--- config.mk ---
export PLATFORM = ihp-sg13g2
export DESIGN_NAME = div_error_monitor
export DESIGN_NICKNAME = d
export VERILOG_FILES = /design/src/rtl/div_error_monitor.sv
export SDC_FILE = /design/constraint.sdc
export NUM_CORES = 1
export LEC_CHECK = 0
export ABC_AREA = 1
export BUFFER_PORTS_ARGS = -buffer_cell sg13g2_buf_2
export CORE_ASPECT_RATIO = 0.7
export CORE_MARGIN = 24
export CORE_UTILIZATION = 50
export CTS_BUF_LIST = sg13g2_buf_2
export DETAILED_ROUTE_END_ITERATION = 8
export HOLD_SLACK_MARGIN = 0.03
export MAX_ROUTING_LAYER = Metal4
export PLACE_DENSITY = 0.72
export SLEW_MARGIN = 15
export SYNTH_ARGS = -nofsm -noshare
export SYNTH_HDL_FRONTEND = slang
export SYNTH_SLANG_ARGS = --single-unit
--- constraint.sdc ---
create_clock -name clk -period 9.45 [get_ports clk]
set_clock_uncertainty 0.2 [all_clocks]
set_input_delay 1.89 -clock clk [delete_from_list [all_inputs] [get_ports clk]]
set_output_delay 1.89 -clock clk [all_outputs]
set_load 0.02 [all_outputs]
--- src/rtl/div_error_monitor.sv ---
// Error monitor for a 16/8 array divider: checks n == q*d + r per sample and gathers run statistics.
// Optional build macro DIV_ERR_SSE_EN adds the squarer and sum-of-squared-error accumulator.
module div_error_monitor #(
   parameter int CNT_W = 16,
   parameter int SSE_W = 48
) (
   input  logic             clk,
   input  logic             rst,
   input  logic             start,
   input  logic [CNT_W-1:0] target,
   input  logic             in_valid,
   output logic             in_ready,
   input  logic [15:0]      n,
   input  logic [7:0]       d,
   input  logic [7:0]       q,
   input  logic [7:0]       r,
   output logic             busy,
   output logic             done,
   output logic [CNT_W-1:0] err_count,
   output logic [CNT_W-1:0] skip_count,
   output logic [16:0]      max_abs_err,
   output logic [SSE_W-1:0] sse
);

   typedef enum logic [1:0] {IDLE, RUN, DRAIN, DONE} state_t;

   state_t           state, state_next;
   logic [CNT_W-1:0] accepted;
   logic [CNT_W-1:0] target_reg;
   logic             drain_cnt;
   logic             accept;
   logic             last_accept;
   logic             start_run;

   logic             s1_valid;
   logic             s1_skip;
   logic [15:0]      s1_n;
   logic [16:0]      s1_recon;
   logic [16:0]      recon;

   logic signed [17:0] err;
   logic [17:0]        err_neg;
   logic [16:0]        abs_err;

   assign in_ready    = (state == RUN) && (accepted < target_reg);
   assign accept      = in_valid && in_ready;
   assign last_accept = accept && ((accepted + CNT_W'(1)) == target_reg);
   assign start_run   = start && ((state == IDLE) || (state == DONE));
   assign busy        = (state == RUN) || (state == DRAIN);
   assign done        = (state == DONE);

   // The last accept moves straight to DRAIN so the two drain cycles cover both pipeline stages.
   always_comb begin
      state_next = state;
      case (state)
         IDLE:    if (start) state_next = RUN;
         RUN:     if ((accepted == target_reg) || last_accept) state_next = DRAIN;
         DRAIN:   if (drain_cnt) state_next = DONE;
         DONE:    if (start) state_next = RUN;
         default: state_next = IDLE;
      endcase
   end

   always_ff @(posedge clk or posedge rst) begin
      if (rst) begin
         state      <= IDLE;
         accepted   <= '0;
         target_reg <= '0;
         drain_cnt  <= 1'b0;
      end else begin
         state     <= state_next;
         drain_cnt <= (state == DRAIN);
         if (start_run) begin
            accepted   <= '0;
            target_reg <= target;
         end else if (accept) begin
            accepted <= accepted + CNT_W'(1);
         end
      end
   end

   assign recon = 17'(q) * 17'(d) + 17'(r);

   always_ff @(posedge clk or posedge rst) begin
      if (rst) begin
         s1_valid <= 1'b0;
         s1_skip  <= 1'b0;
         s1_n     <= '0;
         s1_recon <= '0;
      end else begin
         s1_valid <= accept;
         if (accept) begin
            s1_n     <= n;
            s1_recon <= recon;
            s1_skip  <= (d == 8'd0) || (n[15:8] >= d);
         end
      end
   end

   assign err     = $signed({2'b00, s1_n}) - $signed({1'b0, s1_recon});
   assign err_neg = -err;
   assign abs_err = err[17] ? err_neg[16:0] : err[16:0];

   // Skipped samples (overflow or divide-by-zero) only bump skip_count.
   always_ff @(posedge clk or posedge rst) begin
      if (rst) begin
         err_count   <= '0;
         skip_count  <= '0;
         max_abs_err <= '0;
      end else if (start_run) begin
         err_count   <= '0;
         skip_count  <= '0;
         max_abs_err <= '0;
      end else if (s1_valid) begin
         if (s1_skip) begin
            if (skip_count != '1) skip_count <= skip_count + CNT_W'(1);
         end else begin
            if ((err != 18'sd0) && (err_count != '1)) err_count <= err_count + CNT_W'(1);
            if (abs_err > max_abs_err) max_abs_err <= abs_err;
         end
      end
   end

`ifdef DIV_ERR_SSE_EN
   logic [33:0]      sq;
   logic [SSE_W:0]   sse_sum;
   logic [SSE_W-1:0] sse_reg;

   assign sq      = 34'(abs_err) * 34'(abs_err);
   assign sse_sum = {1'b0, sse_reg} + (SSE_W+1)'(sq);
   assign sse     = sse_reg;

   always_ff @(posedge clk or posedge rst) begin
      if (rst) begin
         sse_reg <= '0;
      end else if (start_run) begin
         sse_reg <= '0;
      end else if (s1_valid && !s1_skip) begin
         sse_reg <= sse_sum[SSE_W] ? '1 : sse_sum[SSE_W-1:0];
      end
   end
`else
   assign sse = '0;
`endif

endmodule
--- ihp-sg13g2_excerpts/config.mk ---
# Excerpt of ihp-sg13g2/config.mk
# A value set with ?= is a default, which the design's own settings replace.
export DONT_USE_CELLS += \
sg13g2_lgcp_1 \
sg13g2_sighold \
sg13g2_slgcp_1 \
sg13g2_dfrbp_2
export MIN_ROUTING_LAYER    ?= Metal2
export MAX_ROUTING_LAYER    ?= Metal5
--- ihp-sg13g2_excerpts/tech.lef ---
# Excerpt of ihp-sg13g2/lef/sg13g2_tech.lef
LAYER Metal1
  TYPE ROUTING ;
  DIRECTION HORIZONTAL ;
  PITCH 0.42 ;
  WIDTH 0.16 ;
END Metal1
LAYER Metal2
  TYPE ROUTING ;
  DIRECTION VERTICAL ;
  PITCH 0.48 ;
  WIDTH 0.20 ;
END Metal2
LAYER Metal3
  TYPE ROUTING ;
  DIRECTION HORIZONTAL ;
  PITCH 0.42 ;
  WIDTH 0.20 ;
END Metal3
LAYER Metal4
  TYPE ROUTING ;
  DIRECTION VERTICAL ;
  PITCH 0.48 ;
  WIDTH 0.20 ;
END Metal4
LAYER Metal5
  TYPE ROUTING ;
  DIRECTION HORIZONTAL ;
  PITCH 0.42 ;
  WIDTH 0.20 ;
END Metal5
# Excerpt of ihp-sg13g2/lef/sg13g2_stdcell.lef
SITE CoreSite
  CLASS CORE ;
  SIZE 0.48 BY 3.78 ;
END CoreSite
--- ihp-sg13g2_excerpts/setRC.tcl ---
# Excerpt of ihp-sg13g2/setRC.tcl
# kohm/um and pF/um, for estimates until the routed wires are extracted.
set_layer_rc -layer Metal2 -resistance 2.53519E-03 -capacitance 1.69121E-04
set_layer_rc -layer Metal3 -resistance 1.54329E-03 -capacitance 1.82832E-04
set_layer_rc -layer Metal4 -resistance 6.31424E-04 -capacitance 1.66454E-04
set_layer_rc -layer Metal5 -resistance 6.84051E-04 -capacitance 8.57431E-05
set_wire_rc -signal -resistance 2.07259E-03 -capacitance 1.73072E-04
set_wire_rc -clock -resistance 2.48603E-03 -capacitance 1.44812E-04
--- ihp-sg13g2_excerpts/cells.lib ---
/* An excerpt, not the whole library; the values are those that the flow read. Cells: for some kinds
   of gate, the type with the most total area after synthesis of run 1. Some cells of the worst
   setup path after layout of run 1 are included. Delay tables are given for some arcs of that path.
   Other cells, attributes and tables are omitted. */
/* ihp-sg13g2/lib/sg13g2_stdcell_typ_1p20V_25C.lib */
library (sg13g2_stdcell_typ_1p20V_25C) {
  delay_model : table_lookup;
  capacitive_load_unit (1,pf);
  leakage_power_unit : "1pW";
  time_unit : "1ns";
  voltage_unit : "1V";
  nom_temperature : 25;
  nom_voltage : 1.2;
  operating_conditions (sg13g2_stdcell_typ_1p20V_25C) {
    process : 1;
    temperature : 25;
    voltage : 1.2;
  }
  lu_table_template (TIMING_DELAY_7x7ds1) {
    variable_1 : input_net_transition;
    variable_2 : total_output_net_capacitance;
  }
  cell (sg13g2_and2_1) {
    area : 9.072;
    pin (X) {
      direction : "output";
      function : "(A*B)";
      max_capacitance : 0.3;
      timing () {
        related_pin : "A";
        timing_sense : positive_unate;
        timing_type : combinational;
        cell_fall (TIMING_DELAY_7x7ds1) {
          index_1 ("0.0186, 0.0966, 0.174, 0.3294, 0.6408, 1.263, 2.5074");
          index_2 ("0.001, 0.0234, 0.039, 0.0648, 0.108, 0.18, 0.3");
          values ( \
            "0.0563805, 0.112298, 0.147222, 0.204624, 0.300712, 0.460432, 0.726591", \
            "0.0899375, 0.147249, 0.182314, 0.239771, 0.335786, 0.49548, 0.761665", \
            "0.110853, 0.169767, 0.205039, 0.262522, 0.358589, 0.518246, 0.784509", \
            "0.140165, 0.202738, 0.237988, 0.295713, 0.391837, 0.551474, 0.817923", \
            "0.17905, 0.249424, 0.284744, 0.342241, 0.438109, 0.597907, 0.863936", \
            "0.227488, 0.309959, 0.347951, 0.405457, 0.50094, 0.660734, 0.925887", \
            "0.285461, 0.388652, 0.430163, 0.490395, 0.588358, 0.747735, 1.01289" \
          );
        }
      }
    }
    pin (A) {
      direction : "input";
      capacitance : 0.00254256;
      rise_capacitance : 0.00254437;
      fall_capacitance : 0.00254074;
    }
    pin (B) {
      direction : "input";
      capacitance : 0.00253612;
      rise_capacitance : 0.0025895;
      fall_capacitance : 0.00248274;
    }
  }
  cell (sg13g2_dfrbpq_1) {
    area : 48.9888;
    cell_leakage_power : 510.516;
    pin (Q) {
      direction : "output";
      function : "IQ";
      max_capacitance : 0.3;
    }
    pin (CLK) {
      direction : "input";
      capacitance : 0.00276968;
      rise_capacitance : 0.00296935;
      fall_capacitance : 0.00253673;
    }
    pin (D) {
      direction : "input";
      capacitance : 0.00141962;
      rise_capacitance : 0.00140953;
      fall_capacitance : 0.00142972;
    }
    pin (RESET_B) {
      direction : "input";
      capacitance : 0.00508666;
      rise_capacitance : 0.00509659;
      fall_capacitance : 0.00507838;
    }
    ff (IQ,IQN) {
      clear : "RESET_B'";
      clocked_on : "CLK";
      next_state : "D";
    }
  }
  cell (sg13g2_inv_1) {
    area : 5.4432;
    cell_leakage_power : 63.0032;
    pin (Y) {
      direction : "output";
      function : "!(A)";
      max_capacitance : 0.3;
    }
    pin (A) {
      direction : "input";
      capacitance : 0.00286745;
      rise_capacitance : 0.0029192;
      fall_capacitance : 0.00281571;
    }
  }
  cell (sg13g2_nand2_1) {
    area : 7.2576;
    cell_leakage_power : 81.2456;
    pin (Y) {
      direction : "output";
      function : "!(A*B)";
      max_capacitance : 0.3;
    }
    pin (A) {
      direction : "input";
      capacitance : 0.00288593;
      rise_capacitance : 0.00292764;
      fall_capacitance : 0.00284422;
    }
    pin (B) {
      direction : "input";
      capacitance : 0.00297812;
      rise_capacitance : 0.00309603;
      fall_capacitance : 0.0028602;
    }
  }
  cell (sg13g2_nand2b_1) {
    area : 9.072;
    pin (Y) {
      direction : "output";
      function : "!(!A_N*B)";
      max_capacitance : 0.3;
      timing () {
        related_pin : "B";
        timing_sense : negative_unate;
        timing_type : combinational;
        cell_fall (TIMING_DELAY_7x7ds1) {
          index_1 ("0.0186, 0.0966, 0.174, 0.3294, 0.6408, 1.263, 2.5074");
          index_2 ("0.001, 0.0234, 0.039, 0.0648, 0.108, 0.18, 0.3");
          values ( \
            "0.0378554, 0.132506, 0.196462, 0.302053, 0.478916, 0.773413, 1.26427", \
            "0.0611691, 0.167966, 0.232847, 0.338875, 0.515902, 0.81089, 1.30158", \
            "0.0754259, 0.198831, 0.266945, 0.37446, 0.551809, 0.846785, 1.33795", \
            "0.0940075, 0.24977, 0.326231, 0.441276, 0.622631, 0.918241, 1.40941", \
            "0.118875, 0.329258, 0.423382, 0.556032, 0.754215, 1.0608, 1.55492", \
            "0.15409, 0.447406, 0.570418, 0.737968, 0.97323, 1.31611, 1.83709", \
            "0.205912, 0.609021, 0.783527, 1.00924, 1.31097, 1.72908, 2.32408" \
          );
        }
      }
    }
    pin (A_N) {
      direction : "input";
      capacitance : 0.00224218;
      rise_capacitance : 0.0022721;
      fall_capacitance : 0.00221226;
    }
    pin (B) {
      direction : "input";
      capacitance : 0.00302537;
      rise_capacitance : 0.00314371;
      fall_capacitance : 0.00290704;
    }
  }
  cell (sg13g2_nor2_1) {
    area : 7.2576;
    cell_leakage_power : 82.9235;
    pin (Y) {
      direction : "output";
      function : "!(A+B)";
      max_capacitance : 0.3;
    }
    pin (A) {
      direction : "input";
      capacitance : 0.00304068;
      rise_capacitance : 0.00301218;
      fall_capacitance : 0.00306918;
    }
    pin (B) {
      direction : "input";
      capacitance : 0.00291906;
      rise_capacitance : 0.00299277;
      fall_capacitance : 0.00284534;
    }
  }
  cell (sg13g2_xnor2_1) {
    area : 14.5152;
    cell_leakage_power : 194.767;
    pin (Y) {
      direction : "output";
      function : "!(A^B)";
      max_capacitance : 0.3;
    }
    pin (A) {
      direction : "input";
      capacitance : 0.00562179;
      rise_capacitance : 0.00565498;
      fall_capacitance : 0.0055886;
    }
    pin (B) {
      direction : "input";
      capacitance : 0.00508831;
      rise_capacitance : 0.00510961;
      fall_capacitance : 0.00506701;
    }
  }
}
# Word-level counts from Yosys, hierarchy flattened
# Index checks and enable logic that the tools add are counted.
# word_totals
regBits	119
latch_bits	0
ramBits	0
rom_bits	0
in_bits	60
wordCells	74
n_memories	0
# classes
n_addsub	6
n_mul	1
n_div	0
n_lt_le_gt_ge	3
eq_ne	11
n_shift	0
muxes	19
bitwise	0
n_reduce_logical	23
# ops
cell	n
$mux 16	10
$mux 17	5
$add 16x1->16 const B	3
$eq 16x16->1	2
$ne 16x16->1 const B	2
$reduce_bool 18->1	1
$sub 16x17->18	1
$add 16x8->17	1
$gt 17x17->1	1
$neg 17->17	1
$lt 16x16->1	1
$mul 8x8->16	1
$reduce_and 3->1	4
$reduce_bool 2->1	6
$ge 8x8->1	1
$logic_not 8->1	1
$mux 2	3
$pmux 2 s3	1
$logic_and 1x1->1	5
$eq 2x2->1 const B	2
$logic_or 1x1->1	4
$ne 2x1->1 const B	2
$ne 2x2->1 const B	2
$eq 2x1->1 const B	1
2 further kinds	2

# Longest topological paths before layout
# Gate-level depths: netlist of run 1.
# depth
ltp_word	8
depth_mapped	40
mapped_depth_nobuf	38

# Worst setup path after synthesis of run 1
# No wires, ideal clock.
# synth_timing
path_kind	input to register
from	in q[4]
to	reg s1_recon[14]
setup_time_ns	0.124
arrival_ns	4.145
t_required_ns	9.126
setup_slack_ns	4.981
cell_stages	26
cell_sequence	buf_4 -> nand2_1 -> o21ai_1 -> xor2_1 -> xnor2_1 -> xnor2_1 -> xor2_1 -> xor2_1 -> nand2b_1 -> o21ai_1 -> xnor2_1 -> nand2_1 -> nand2_1 -> nand2_1 -> nand2_1 -> a21oi_1 -> a21oi_2 -> nand2_1 -> and2_1 -> nand2_1 -> and2_1 -> a21o_1 -> nand2_1 -> nand2_1 -> xnor2_1 -> a21oi_1
# synth_between
elab_chain_cells	2
# synth_lines
item	line_no	source
start: declaration	15	input logic [7:0] q,
$mul 8x8->16	82	assign recon = 17'(q) * 17'(d) + 17'(r);
$add 16x8->17	82	
end signal: assignment	94	s1_recon <= recon;
end: declaration	38	logic [16:0] s1_recon;
# Every way passes these cells.
# A chain may end at the register's enable or synchronous reset.

# Final worst setup path of run 1
# layout_timing
from	in d[0]
to	reg s1_recon[14]
# layout_between
elab_chain_cells	2
# layout_lines
item	line_no	source
start: declaration	14	input logic [7:0] d,
$mul 8x8->16	82	
$add 16x8->17	82	
# Every way passes these cells.

# The excerpt's cells in the synthesized netlist of run 1
# synth_cell_usage
cell_type	n	total_area_um2
dfrbpq_1	118	5780.7
nand2_1	229	1662.0
xnor2_1	99	1437.0
nor2_1	153	1110.4
inv_1	167	909.0
nand2b_1	39	353.8
and2_1	15	136.1
types not in the excerpt (29)	542	5571.3
all cells	1362	16960.3

# Cell delays on the worst setup path of the routed design of run 1
# Loads are pin plus wire capacitance. Wire resistance can move a delay away from a plain table lookup.
# layout_path_start
path_kind	input to register
port_arrival_ns	1.8900
# layout_path_arcs
cell_type	arc	edges	input_wire_delay_ns	input_transition_ns	load_cap_pF	cell_delay_ns
buf_2	A to X	rise to rise	0.0000	0.0001	0.0100	0.0608
buf_1	A to X	rise to rise	0.0000	0.0305	0.0305	0.1402
nand2_1	A to Y	rise to fall	0.0002	0.1300	0.0119	0.1182
o21ai_1	A1 to Y	fall to rise	0.0001	0.0946	0.0058	0.1291
xor2_1	B to X	rise to rise	0.0000	0.0984	0.0101	0.1597
xnor2_1	B to Y	rise to rise	0.0001	0.1077	0.0094	0.1314
xnor2_1	B to Y	rise to rise	0.0000	0.1132	0.0088	0.1296
xor2_1	B to X	rise to rise	0.0000	0.1101	0.0106	0.1657
xor2_1	B to X	rise to rise	0.0001	0.1175	0.0121	0.1767
nand2b_1	B to Y	rise to fall	0.0001	0.1258	0.0053	0.0884
o21ai_1	B1 to Y	fall to rise	0.0000	0.0542	0.0105	0.0737
xnor2_1	B to Y	rise to fall	0.0001	0.1395	0.0105	0.1246
[... 3 more ...]	-	-	-	-	-	-
nand2_1	A to Y	rise to fall	0.0000	0.0385	0.0095	0.0734
a21oi_1	A1 to Y	fall to rise	0.0001	0.0663	0.0140	0.1414
a21oi_2	A1 to Y	rise to fall	0.0002	0.1398	0.0098	0.0968
nand2_1	A to Y	fall to rise	0.0001	0.0658	0.0035	0.0440
and2_1	A to X	rise to rise	0.0000	0.0342	0.0098	0.0999
nand2_1	A to Y	rise to fall	0.0001	0.0517	0.0039	0.0530
and2_1	A to X	fall to fall	0.0000	0.0394	0.0108	0.0899
a21o_1	A1 to X	fall to fall	0.0002	0.0437	0.0104	0.1283
nand2_1	A to Y	fall to rise	0.0001	0.0481	0.0034	0.0385
nand2_1	A to Y	rise to fall	0.0000	0.0415	0.0097	0.0756
xnor2_1	B to Y	fall to fall	0.0001	0.0680	0.0035	0.1027
a21oi_1	A1 to Y	fall to rise	0.0000	0.0503	0.0018	0.0625
# layout_path_end
arrival_ns	4.5697
t_required_ns	9.5384
setup_slack_ns	4.9687

==> results by group, run 1 <==
Pwr
  • Power spent charging and discharging nets: 0.963 mW
  • Seq pwr share: 0.384
  • Leakage power figure: 987 nW
  • Power per Cell Area: 132 nW/um^2
  • Share of total power in combinational logic: 0.517
  • Switching power share of the total: 0.396
  • Clk network pwr share: 0.099
  • Internal power contribution: 1.47 mW
  • Total power consumption of the routed design: 2.43 mW
  • Worst voltage drop across the vdd grid: 12.2 mV

Clock tree
  • Number of sinks driven by the clock tree: 118
  • Number of buffers inserted for hold repair after clock tree synthesis: 0
  • TritonCTS buffer count: 49
  • Postcts setup bufs: 0
  • Clock input transition at the sequential cells of the worst setup and hold paths: 0.05 ns
  • Clock latency reported for the late side of the worst-skew pair: 0.41 ns
  • CTS tree: done
  • Root buffer cell: sg13g2_buf_2
  • Number of H-tree levels: 5
  • Maximum buffer depth of the clock tree: 3
  • Number of gates resized after CTS: 0

Finish
  • Diodes inserted: 0
  • Largest reg by FF count: max_abs_err
  • Cell Count, Final, Fillers Out: 1548
  • Number of nets at the end of the flow: 1600
  • Growth of design area from synthesis to finish: 8.76%
  • Util after Layout: 0.555
  • Most frequent cells in the layout: sg13g2_nand2_1, sg13g2_inv_1, sg13g2_buf_2
  • Layout cell share with drive strength beyond 1: 0.127
  • Max reg flops: 17
  • Most common cell after layout, fill and taps aside: sg13g2_nand2_1
  • Area of all placed cells without fillers: 18400 sq um

Global routing
  • Antenna violations before repair: 0
  • Largest net degree at the start of global routing: 17
  • First-pass GRT wire length: 53600 um
  • Aggregate global routing overflow: 0
  • Via count of the first global-routing pass: 8952
  • GR Util All Layers: 0.111

STA
  • Period minus WS final: 4.48 ns
  • Unrepaired setup endpoints after global routing: no
  • Max Freq: 223 MHz
  • Pins over their fanout limit: 1
  • Worst Slack Setup Final: 4.97 ns
  • Number of setup violations in the final report: 0
  • Tightest Pin Transition: 0.417 ns
  • Fin. Hold Viols: 0
  • Max_slew headroom: 0.834
  • Final cycle utilization of the critical path: 0.474
  • Final hold slack: 0.0946 ns
  • Number of pins with negative max-slew slack in the final report: 0
  • Setup Total Neg Slack: 0 ns

Detailed routing
  • Via-per-instance ratio: 5.45
  • Metal4 wire len: 577 um
  • DRC viols: 0
  • Routed length on Metal2: 17900 um
  • DR pass1 iterations: 4
  • Average detailed-routed wire length per instance: 21.3 um
  • Violation count after the first detailed-routing iteration: 453
  • Count of nets left with antenna violations after detail routing: 0
  • Highest routed layer: Metal4
  • Routed length on Metal3: 14500 um
  • Total Wirelength: 33000 um
  • Total via count after detailed routing: 8430

Worst setup path
  • Critical path's largest stage delay: 0.18 ns
  • Critical path's slowest cell: sg13g2_xor2_1
  • Worst endpoint data arrival time: 4.57 ns
  • Crit Path Class: in2reg
  • CP Data Required Time: 9.54 ns
  • Worst-path fanout max: 7
  • Element type at the critical path end: flip-flop
  • Startpoint Class: primary input
  • Most common cell on crit path: sg13g2_nand2_1
  • R2R setup slack: 6.14 ns

Outcome
  • Violated checks: fanout limit
  • Outcome: finished, violations left

Placement
  • HPWL after detailed placement: 27200 um
  • Instance area after placement: 17900 sq um
  • Cell total after placement: 1489
  • Pre-CTS worst setup slack: 4.55 ns
  • Quantity of I/O buffers inserted on ports: 111
  • RD Place Congestion: 0.631

Min path
  • Tightest Hold Check Type: reg2reg

Floorplan
  • Io pins: 160
  • Number of tap cells inserted: 0
  • Std-Cell Core Area: 33200 sq um
  • Die footprint: 54200 sq um
  • Die boundary width: 268 um
  • Die span in y: 202 um
  • Starting Density: 0.510
  • Site Rows: 40

Yosys
  • Yosys warnings: 1
  • Instance count of the mapped netlist: 1362
  • Number of different library cells in the post-synthesis netlist: 36
  • Share of synthesized area occupied by flip-flops and latches: 0.341
  • Avg Inst Size Synth: 12.5 sq um
  • Register bit total from synthesis: 118
  • Netlist area before placement: 17000 sq um

Flow run
  • Number of maximum-capacitance violations: 0
-- layer usage --
layer,global-route usage,vias up
Metal1,-,4660
Metal2,0.197,3641
Metal3,0.129,129
Metal4,0.000236,0
Metal5,-,-
-- worst paths after layout --
| path | endpoint | from | depth (start not counted) |
|---|---|---|---|
| max | s1_recon[14] | d[0] | 27 |
| min | s1_n[12] | s1_n[12] | 2 |
| max reg2reg | max_abs_err[10] | s1_recon[1] | 32 |
| min reg2reg | s1_n[12] | s1_n[12] | 2 |
| max in group asynchronous | s1_n[2] | rst | 6 |
| min in group asynchronous | err_count[6] | rst | 2 |
-- logic make-up (layout without fill, tap and decap cells) --
| group | Yosys count | in the layout | synth area share |
|---|---|---|---|
| and+or+nand+nor | 629 | 629 | 0.306 |
| buffers and inverters | 263 | 402 | 0.103 |
| AOI/OAI and AO/OA | 182 | 182 | 0.103 |
| xor gates and xnor gates | 158 | 158 | 0.135 |
| DFF | 118 | 118 | 0.341 |
| muxes | 11 | 11 | 0.0118 |
| other | 1 | 48 | 0.000428 |
-- cells in the mapped netlist, drive strengths merged --
library cell    n  area, sq um
dfrbpq        118         5780
and3            2         25.4
xor2           59          856
buf            92          804
a221oi          5         72.6
inv           171          949
nand3b          3         38.1
and2           15          136
nand4          30          327
nor2b          32          298
nor3           41          386
nor4            5         54.4
nand2         246         1850
a21oi          85          782
xnor2          99         1440
nor2          158         1160
tielo           1         7.26
mux2           11          200
a22oi          18          195
and4            1         14.5
or2             3         27.2
o21ai          68          617
nand3          50          454
nand2b         43          412
a21o            6         76.2
-- power by group through the flow --
stage          Combinational (mW)  Sequential, mW  Clock [mW]
2_1_floorplan                1.03           0.937           0
3_3_place_gp                 1.22           0.943           0
3_5_place_dp                 1.25           0.946           0
4_1_cts                      1.26           0.936       0.242
5_1_grt                      1.42           0.947       0.267
6_report                     1.26           0.935       0.240
-- final cells by class --
class / instances / area, sq um
fill: 1978 / 14800
multi-input combinational: 980 / 9420
sequential: 118 / 5780
timing repair buffer: 172 / 1450
inverter: 171 / 949
clock buffer: 49 / 445
tie: 48 / 348
clock inverter: 10 / 54.4
-- worst max-delay path, delay by kind of cell --
kind	cells	cell delay, ns
buffers and inverters	2	0.20
AND/OR/NAND/NOR	12	0.86
XOR/XNOR	7	0.99
AO/OA/AOI/OAI	6	0.63
No activity file was read; power rests on OpenSTA's default activity.
==> run 2: changes to the inputs <==
==> constraint.sdc (replaced) <==
create_clock -name clk -period 4.7 [get_ports clk]
set_clock_uncertainty 0.2 [all_clocks]
set_input_delay 0.94 -clock clk [delete_from_list [all_inputs] [get_ports clk]]
set_output_delay 0.94 -clock clk [all_outputs]
set_load 0.02 [all_outputs]
==> results by group, run 2 (synthesis gave the netlist of run 1 again) <==
Outcome
  • Outcome: finished, violations left
  • Violated checks: fanout limit

Clock tree
  • Clock latency reported for the late side of the worst-skew pair: 0.41 ns
  • TritonCTS buffer count: 49
  • CTS tree: done
  • Number of gates resized after CTS: 0
  • Number of H-tree levels: 5
  • Root buffer cell: sg13g2_buf_2
  • Clock input transition at the sequential cells of the worst setup and hold paths: 0.05 ns
  • Maximum buffer depth of the clock tree: 3
  • Postcts setup bufs: 0
  • Number of sinks driven by the clock tree: 118
  • Number of buffers inserted for hold repair after clock tree synthesis: 0

Finish
  • Most common cell after layout, fill and taps aside: sg13g2_nand2_1
  • Layout cell share with drive strength beyond 1: 0.127
  • Max reg flops: 17
  • Total area of multi-input combinational cells: 9420 sq um
  • Total of fill cells in the finished design: 1976
  • Diodes inserted: 0
  • Largest reg by FF count: max_abs_err
  • Area of all placed cells without fillers: 18400 sq um
  • Storage cell area: 5780 sq um
  • Most frequent cells in the layout: sg13g2_nand2_1, sg13g2_inv_1, sg13g2_buf_2
  • Growth of design area from synthesis to finish: 8.59%
  • Number of nets at the end of the flow: 1596

Detailed routing
  • Average detailed-routed wire length per instance: 21.5 um
  • Count of nets left with antenna violations after detail routing: 0
  • DRC viols: 0
  • Via-per-instance ratio: 5.52
  • DR pass1 iterations: 4
  • Total Wirelength: 33200 um
  • Violation count after the first detailed-routing iteration: 377
  • Total via count after detailed routing: 8523

Global routing
  • Largest net degree at the start of global routing: 17
  • Antenna violations before repair: 0
  • GR Util All Layers: 0.111
  • First-pass GRT wire length: 53800 um
  • Aggregate global routing overflow: 0
  • Via count of the first global-routing pass: 8962

Pwr
  • Leakage power figure: 989 nW
  • Worst voltage drop across the vdd grid: 10.5 mV
  • Share of total power in combinational logic: 0.516
  • Power spent charging and discharging nets: 1.94 mW
  • Clk network pwr share: 0.100
  • Internal power contribution: 2.95 mW
  • Total power consumption of the routed design: 4.89 mW
  • Seq pwr share: 0.385
  • Switching power share of the total: 0.397
  • Power per Cell Area: 266 nW/um^2

STA
  • Number of pins with negative max-slew slack in the final report: 0
  • Pins over their fanout limit: 1
  • Setup Total Neg Slack: 0 ns
  • Number of setup violations in the final report: 0
  • Unrepaired setup endpoints after global routing: no
  • Max_slew headroom: 0.832
  • Max Freq: 285 MHz
  • Tightest Pin Transition: 0.422 ns
  • Final cycle utilization of the critical path: 0.747
  • Period minus WS final: 3.51 ns
  • Fin. Hold Viols: 0
  • Final hold slack: 0.0944 ns

Worst setup path
  • Critical path's largest stage delay: 0.16 ns
  • Number of cell instances on the worst register-to-register path: 31
  • Worst endpoint data arrival time: 3.59 ns
  • Critical path's slowest cell: sg13g2_xor2_1
  • Family of cells with the greatest summed delay on the critical path: XOR/XNOR gates
  • Most common cell on crit path: sg13g2_nand2_1
  • Worst-path fanout max: 7
  • Crit Path Class: in2reg
  • Buffers and inverters on the worst path: 2
  • R2R setup slack: 1.44 ns
  • Element type at the critical path end: flip-flop
  • Startpoint Class: primary input
  • CP Data Required Time: 4.78 ns
  • RR Startpoint: s1_recon[0]
  • Reg-to-reg critical path endpoint: max_abs_err[16]

Min path
  • Tightest Hold Check Type: reg2reg
  • Worst min-delay path startpoint: s1_n[10]
  • Instance count along the most critical hold path: 2
  • Worst-case hold path end point: s1_n[10]

Floorplan
  • Io pins: 160
  • Die footprint: 54200 sq um
  • Die boundary width: 268 um
  • Number of tap cells inserted: 0
  • Die span in y: 202 um
  • Std-Cell Core Area: 33200 sq um
  • Site Rows: 40
  • Starting Density: 0.510

Placement
  • Instance area after placement: 17900 sq um
  • HPWL after detailed placement: 27200 um
  • RD Place Congestion: 0.627
  • Quantity of I/O buffers inserted on ports: 111

Flow run
  • Number of maximum-capacitance violations: 0
-- run 2: cell count changes in the layout (fill, tap and decap cells not counted), sizes merged --
cell  before  now
buf      221  217
-- run 2: power by group through the flow --
stage,Clock (mW),Combinational (mW),Sequential [mW]
3_3_place_gp,0,2.45,1.90
3_5_place_dp,0,2.51,1.90
2_1_floorplan,0,2.08,1.88
6_report,0.487,2.52,1.88
5_1_grt,0.547,2.85,1.91
4_1_cts,0.490,2.52,1.89
-- run 2: cell type report --
class | count | area share
clock buffer | 49 | 0.0241
clock inverter | 10 | 0.00296
inverter | 171 | 0.0515
multi-input combinational | 980 | 0.511
sequential | 118 | 0.314
tie | 48 | 0.0189
timing repair buffer | 168 | 0.0771
-- run 2: worst max-delay path by stage --
stage	from	endpoint	slack, ns	cells past startpoint
6_report	d[0]	s1_recon[14]	1.19	27
5_1_grt	d[1]	s1_recon[14]	0.93	27
2_1_floorplan	q[4]	s1_recon[14]	1.18	26
3_5_place_dp	d[1]	s1_recon[14]	0.77	27
4_1_cts	d[1]	s1_recon[14]	1.19	27
3_3_place_gp	d[1]	s1_recon[14]	0.81	27
-- run 2: per-layer routing --
metal / routed length, um / track usage / vias up / part of all wire
Metal5: 0 / - / - / 0
Metal4: 653 / 0.0000788 / 0 / 0.020
Metal3: 14600 / 0.132 / 136 / 0.44
Metal2: 17900 / 0.196 / 3717 / 0.54
Metal1: - / - / 4670 / -
-- run 2: tightest hold or removal path, cell delays in order, from the launching register on --
cell             delay [ns]
sg13g2_dfrbpq_1        0.19
sg13g2_nand2_1         0.04
sg13g2_o21ai_1         0.04
-- run 2: through the flow --
stage / utilization / setup WS, ns / std cells
3_3_place_gp: 0.539 / 0.814 / 1485
4_1_cts: 0.554 / 1.19 / 1544
5_1_grt: 0.554 / 0.933 / 1544
2_1_floorplan: - / 1.18 / 1409
3_5_place_dp: 0.539 / 0.774 / 1485
6_report: 0.554 / 1.19 / 1544
==> run 3: changes to the inputs <==
--- a/config.mk
+++ b/config.mk
@@ -5,7 +5,7 @@
 export SDC_FILE = /design/constraint.sdc
 export NUM_CORES = 1
 export LEC_CHECK = 0
-export ABC_AREA = 1
+export ABC_AREA = 0
 export BUFFER_PORTS_ARGS = -buffer_cell sg13g2_buf_2
 export CORE_ASPECT_RATIO = 0.7
 export CORE_MARGIN = 24
@@ -14,7 +14,7 @@
 export DETAILED_ROUTE_END_ITERATION = 8
 export HOLD_SLACK_MARGIN = 0.03
 export MAX_ROUTING_LAYER = Metal4
-export PLACE_DENSITY = 0.72
+export PLACE_DENSITY = 0.73
 export SLEW_MARGIN = 15
 export SYNTH_ARGS = -nofsm -noshare
 export SYNTH_HDL_FRONTEND = slang
==> constraint.sdc (replaced) <==
create_clock -name clk -period 3 [get_ports clk]
set_clock_uncertainty 0.2 [all_clocks]
set_input_delay 0.6 -clock clk [delete_from_list [all_inputs] [get_ports clk]]
set_output_delay 0.6 -clock clk [all_outputs]
set_load 0.02 [all_outputs]
==> results by group, run 3 <==
Detailed routing
  • Highest routed layer: Metal4
  • Count of nets left with antenna violations after detail routing: 0
  • Routed length on Metal2: 23200 um
  • Routed length on Metal3: 19000 um
  • DR pass1 iterations: 4
  • DRC viols: 0
  • Via-per-instance ratio: 5.65
  • Metal4 wire len: 1430 um
  • Total Wirelength: 43600 um
  • Average detailed-routed wire length per instance: 21.7 um
  • Violation count after the first detailed-routing iteration: 620
  • Total via count after detailed routing: 11400

Finish
  • Diodes inserted: 0
  • Growth of design area from synthesis to finish: 22.4%
  • Number of nets at the end of the flow: 2063
  • Total of fill cells in the finished design: 2079
  • Max reg flops: 17
  • Largest reg by FF count: max_abs_err
  • Most frequent cells in the layout: sg13g2_buf_1, sg13g2_buf_2, sg13g2_nand2_1
  • Layout cell share with drive strength beyond 1: 0.144
  • Util after Layout: 0.626
  • Cell Count, Final, Fillers Out: 2011
  • Most common cell after layout, fill and taps aside: sg13g2_buf_1

Placement
  • RD Place Congestion: 0.624
  • Cell total after placement: 1900
  • HPWL after detailed placement: 34800 um
  • Quantity of I/O buffers inserted on ports: 111

STA
  • Tightest Pin Transition: 0.349 ns
  • Period minus WS final: 3.28 ns
  • Worst Slack Setup Final: -0.277 ns
  • Final hold slack: 0.103 ns
  • Number of setup violations in the final report: 15
  • Fin. Hold Viols: 0
  • Max_slew headroom: 0.861
  • Pins over their fanout limit: 1
  • Max Freq: 305 MHz
  • Final cycle utilization of the critical path: 1.09
  • Unrepaired setup endpoints after global routing: yes
  • Number of pins with negative max-slew slack in the final report: 0

Pwr
  • Total power consumption of the routed design: 9.66 mW
  • Internal power contribution: 5.95 mW
  • Leakage power figure: 1040 nW
  • Clk network pwr share: 0.080
  • Seq pwr share: 0.348
  • Share of total power in combinational logic: 0.572
  • Power spent charging and discharging nets: 3.71 mW
  • Switching power share of the total: 0.384
  • Worst voltage drop across the vdd grid: 14.6 mV
  • Power per Cell Area: 401 nW/um^2

Clock tree
  • Clock latency reported for the late side of the worst-skew pair: 0.43 ns
  • Clock input transition at the sequential cells of the worst setup and hold paths: 0.05 ns
  • TritonCTS buffer count: 49
  • Number of sinks driven by the clock tree: 118
  • Maximum buffer depth of the clock tree: 3
  • CTS tree: done
  • Root buffer cell: sg13g2_buf_2
  • Number of H-tree levels: 5

Yosys
  • Most frequently used flop master after synthesis: sg13g2_dfrbpq_1
  • Commonest cells in the netlist: sg13g2_nand2_1, sg13g2_xnor2_1, sg13g2_nor2_1, sg13g2_o21ai_1, sg13g2_dfrbpq_1
  • Number of different library cells in the post-synthesis netlist: 35
  • Post-synth top area share: 0.293
  • Share of synthesized area occupied by flip-flops and latches: 0.293
  • Yosys warnings: 1
  • Netlist area before placement: 19700 sq um
  • Register bit total from synthesis: 118
  • Avg Inst Size Synth: 13.1 sq um
  • Instance count of the mapped netlist: 1501
  • Cell with the most instances after synthesis: sg13g2_nand2_1
  • Cell accounting for the most synthesized area: sg13g2_dfrbpq_1
  • Synth top area cells: sg13g2_dfrbpq_1, sg13g2_xnor2_1, sg13g2_nand2_1

Global routing
  • Largest net degree at the start of global routing: 17
  • GR Util All Layers: 0.127
  • Aggregate global routing overflow: 0
  • First-pass GRT wire length: 69100 um
  • Via count of the first global-routing pass: 11400
  • Antenna violations before repair: 0

Worst setup path
  • Critical path's slowest cell: sg13g2_nand4_1
  • Worst-path fanout max: 7
  • Worst path cell trace: buf_2 -> nor2b_2 -> a221oi_1 -> buf_2 -> o21ai_1 -> buf_2 -> buf_1 -> and3_1 -> a21oi_2 -> mux2_1 -> or4_1 -> buf_2 -> or2_1 -> nand2_2 -> xnor2_1 -> nand2_2 -> nand4_1 -> nor4_2 -> or3_1 -> a21oi_2 -> buf_8 -> buf_8 -> nor2b_2 -> nor3_2
  • Worst endpoint data arrival time: 3.35 ns
  • Element type at the critical path end: flip-flop
  • Startpoint Class: flip-flop
  • CP Data Required Time: 3.08 ns
  • Critical path's largest stage delay: 0.27 ns
  • Crit Path Class: reg2reg
  • Most common cell on crit path: sg13g2_buf_2

Floorplan
  • Die footprint: 61100 sq um
  • Die span in y: 214 um
  • Site Rows: 43
  • Std-Cell Core Area: 38500 sq um
  • Starting Density: 0.511
  • Number of tap cells inserted: 0
  • Die boundary width: 285 um
  • Io pins: 160

Outcome
  • Outcome: finished, violations left
  • Violated checks: fanout limit, setup timing

Flow run
  • Number of maximum-capacitance violations: 0

Min path
  • Tightest Hold Check Type: reg2reg
[run 3: final cells by class]
cell class / count / area, sq um / share of cell area
clock buffers: 49 / 445 / 0.0184
clock inverters: 10 / 54.4 / 0.00226
inverters: 57 / 312 / 0.0129
multi-input cells: 1177 / 12400 / 0.515
flip-flops and latches: 118 / 5790 / 0.240
tie cells: 48 / 348 / 0.0144
repair buffers: 552 / 4760 / 0.197
[run 3: worst max-delay path: cells and delay by family, from the launching register on]
family,cells,cell delay [ns]
AO/OA/AOI/OAI,4,0.39
XOR/XNOR,1,0.09
buffers and inverters,7,0.72
flip-flops,1,0.21
multiplexers,1,0.20
AND/OR/NAND/NOR,11,1.35
[run 3: path summary, 6_finish.rpt]
kind                               start              to  slack, ns  depth (start not counted)
max reg2reg                  s1_recon[1]  max_abs_err[0]      -0.28                         24
max                          s1_recon[1]  max_abs_err[0]      -0.28                         24
min in group asynchronous            rst    accepted[14]       0.27                          2
max in group asynchronous            rst   skip_count[7]       1.67                          5
min reg2reg                err_count[15]   err_count[15]       0.10                          2
min                        err_count[15]   err_count[15]       0.10                          2
[run 3: timing repair]
action                                 4_1_cts  5_1_grt
hold buffers                                 0        0
endpoints found under the hold margin        0        0
setup buffers                               24       31
setup endpoints to repair                   24       31
pin swaps                                   30       67
resized for setup                           28       72
[run 3: power by group through the flow]
stage / clock, mW / combinational [mW] / sequential [mW]
6_report: 0.774 / 5.53 / 3.36
5_1_grt: 0.859 / 6.08 / 3.42
4_1_cts: 0.776 / 5.26 / 3.35
3_5_place_dp: 0 / 5.02 / 3.38
3_3_place_gp: 0 / 4.88 / 3.35
2_1_floorplan: 0 / 3.39 / 3.40
[run 3: cell families after synthesis]
group           synth area share
mux                       0.0350
simple gates               0.284
xor+xnor                   0.150
other cells             0.000368
buf+inv                   0.0865
flops                      0.293
compound gates             0.151
[run 3: per-stage QoR]
stage               TNS, ns  setup slack (ns)  instance area [sq um]
finish                -3.62            -0.277                  24100
global route          -7.57            -0.438                  24100
CTS                   -1.92            -0.143                  23500
detailed placement    -3.90            -0.381                  22700
global placement      -2.36            -0.249                  22700
floorplan            -0.214            -0.110                  20200
[run 3: layer usage]
| metal | up-vias | global-route usage |
|---|---|---|
| Metal5 | - | - |
| Metal1 | 6050 | - |
| Metal4 | 0 | 0.000925 |
| Metal2 | 5017 | 0.226 |
| Metal3 | 302 | 0.147 |
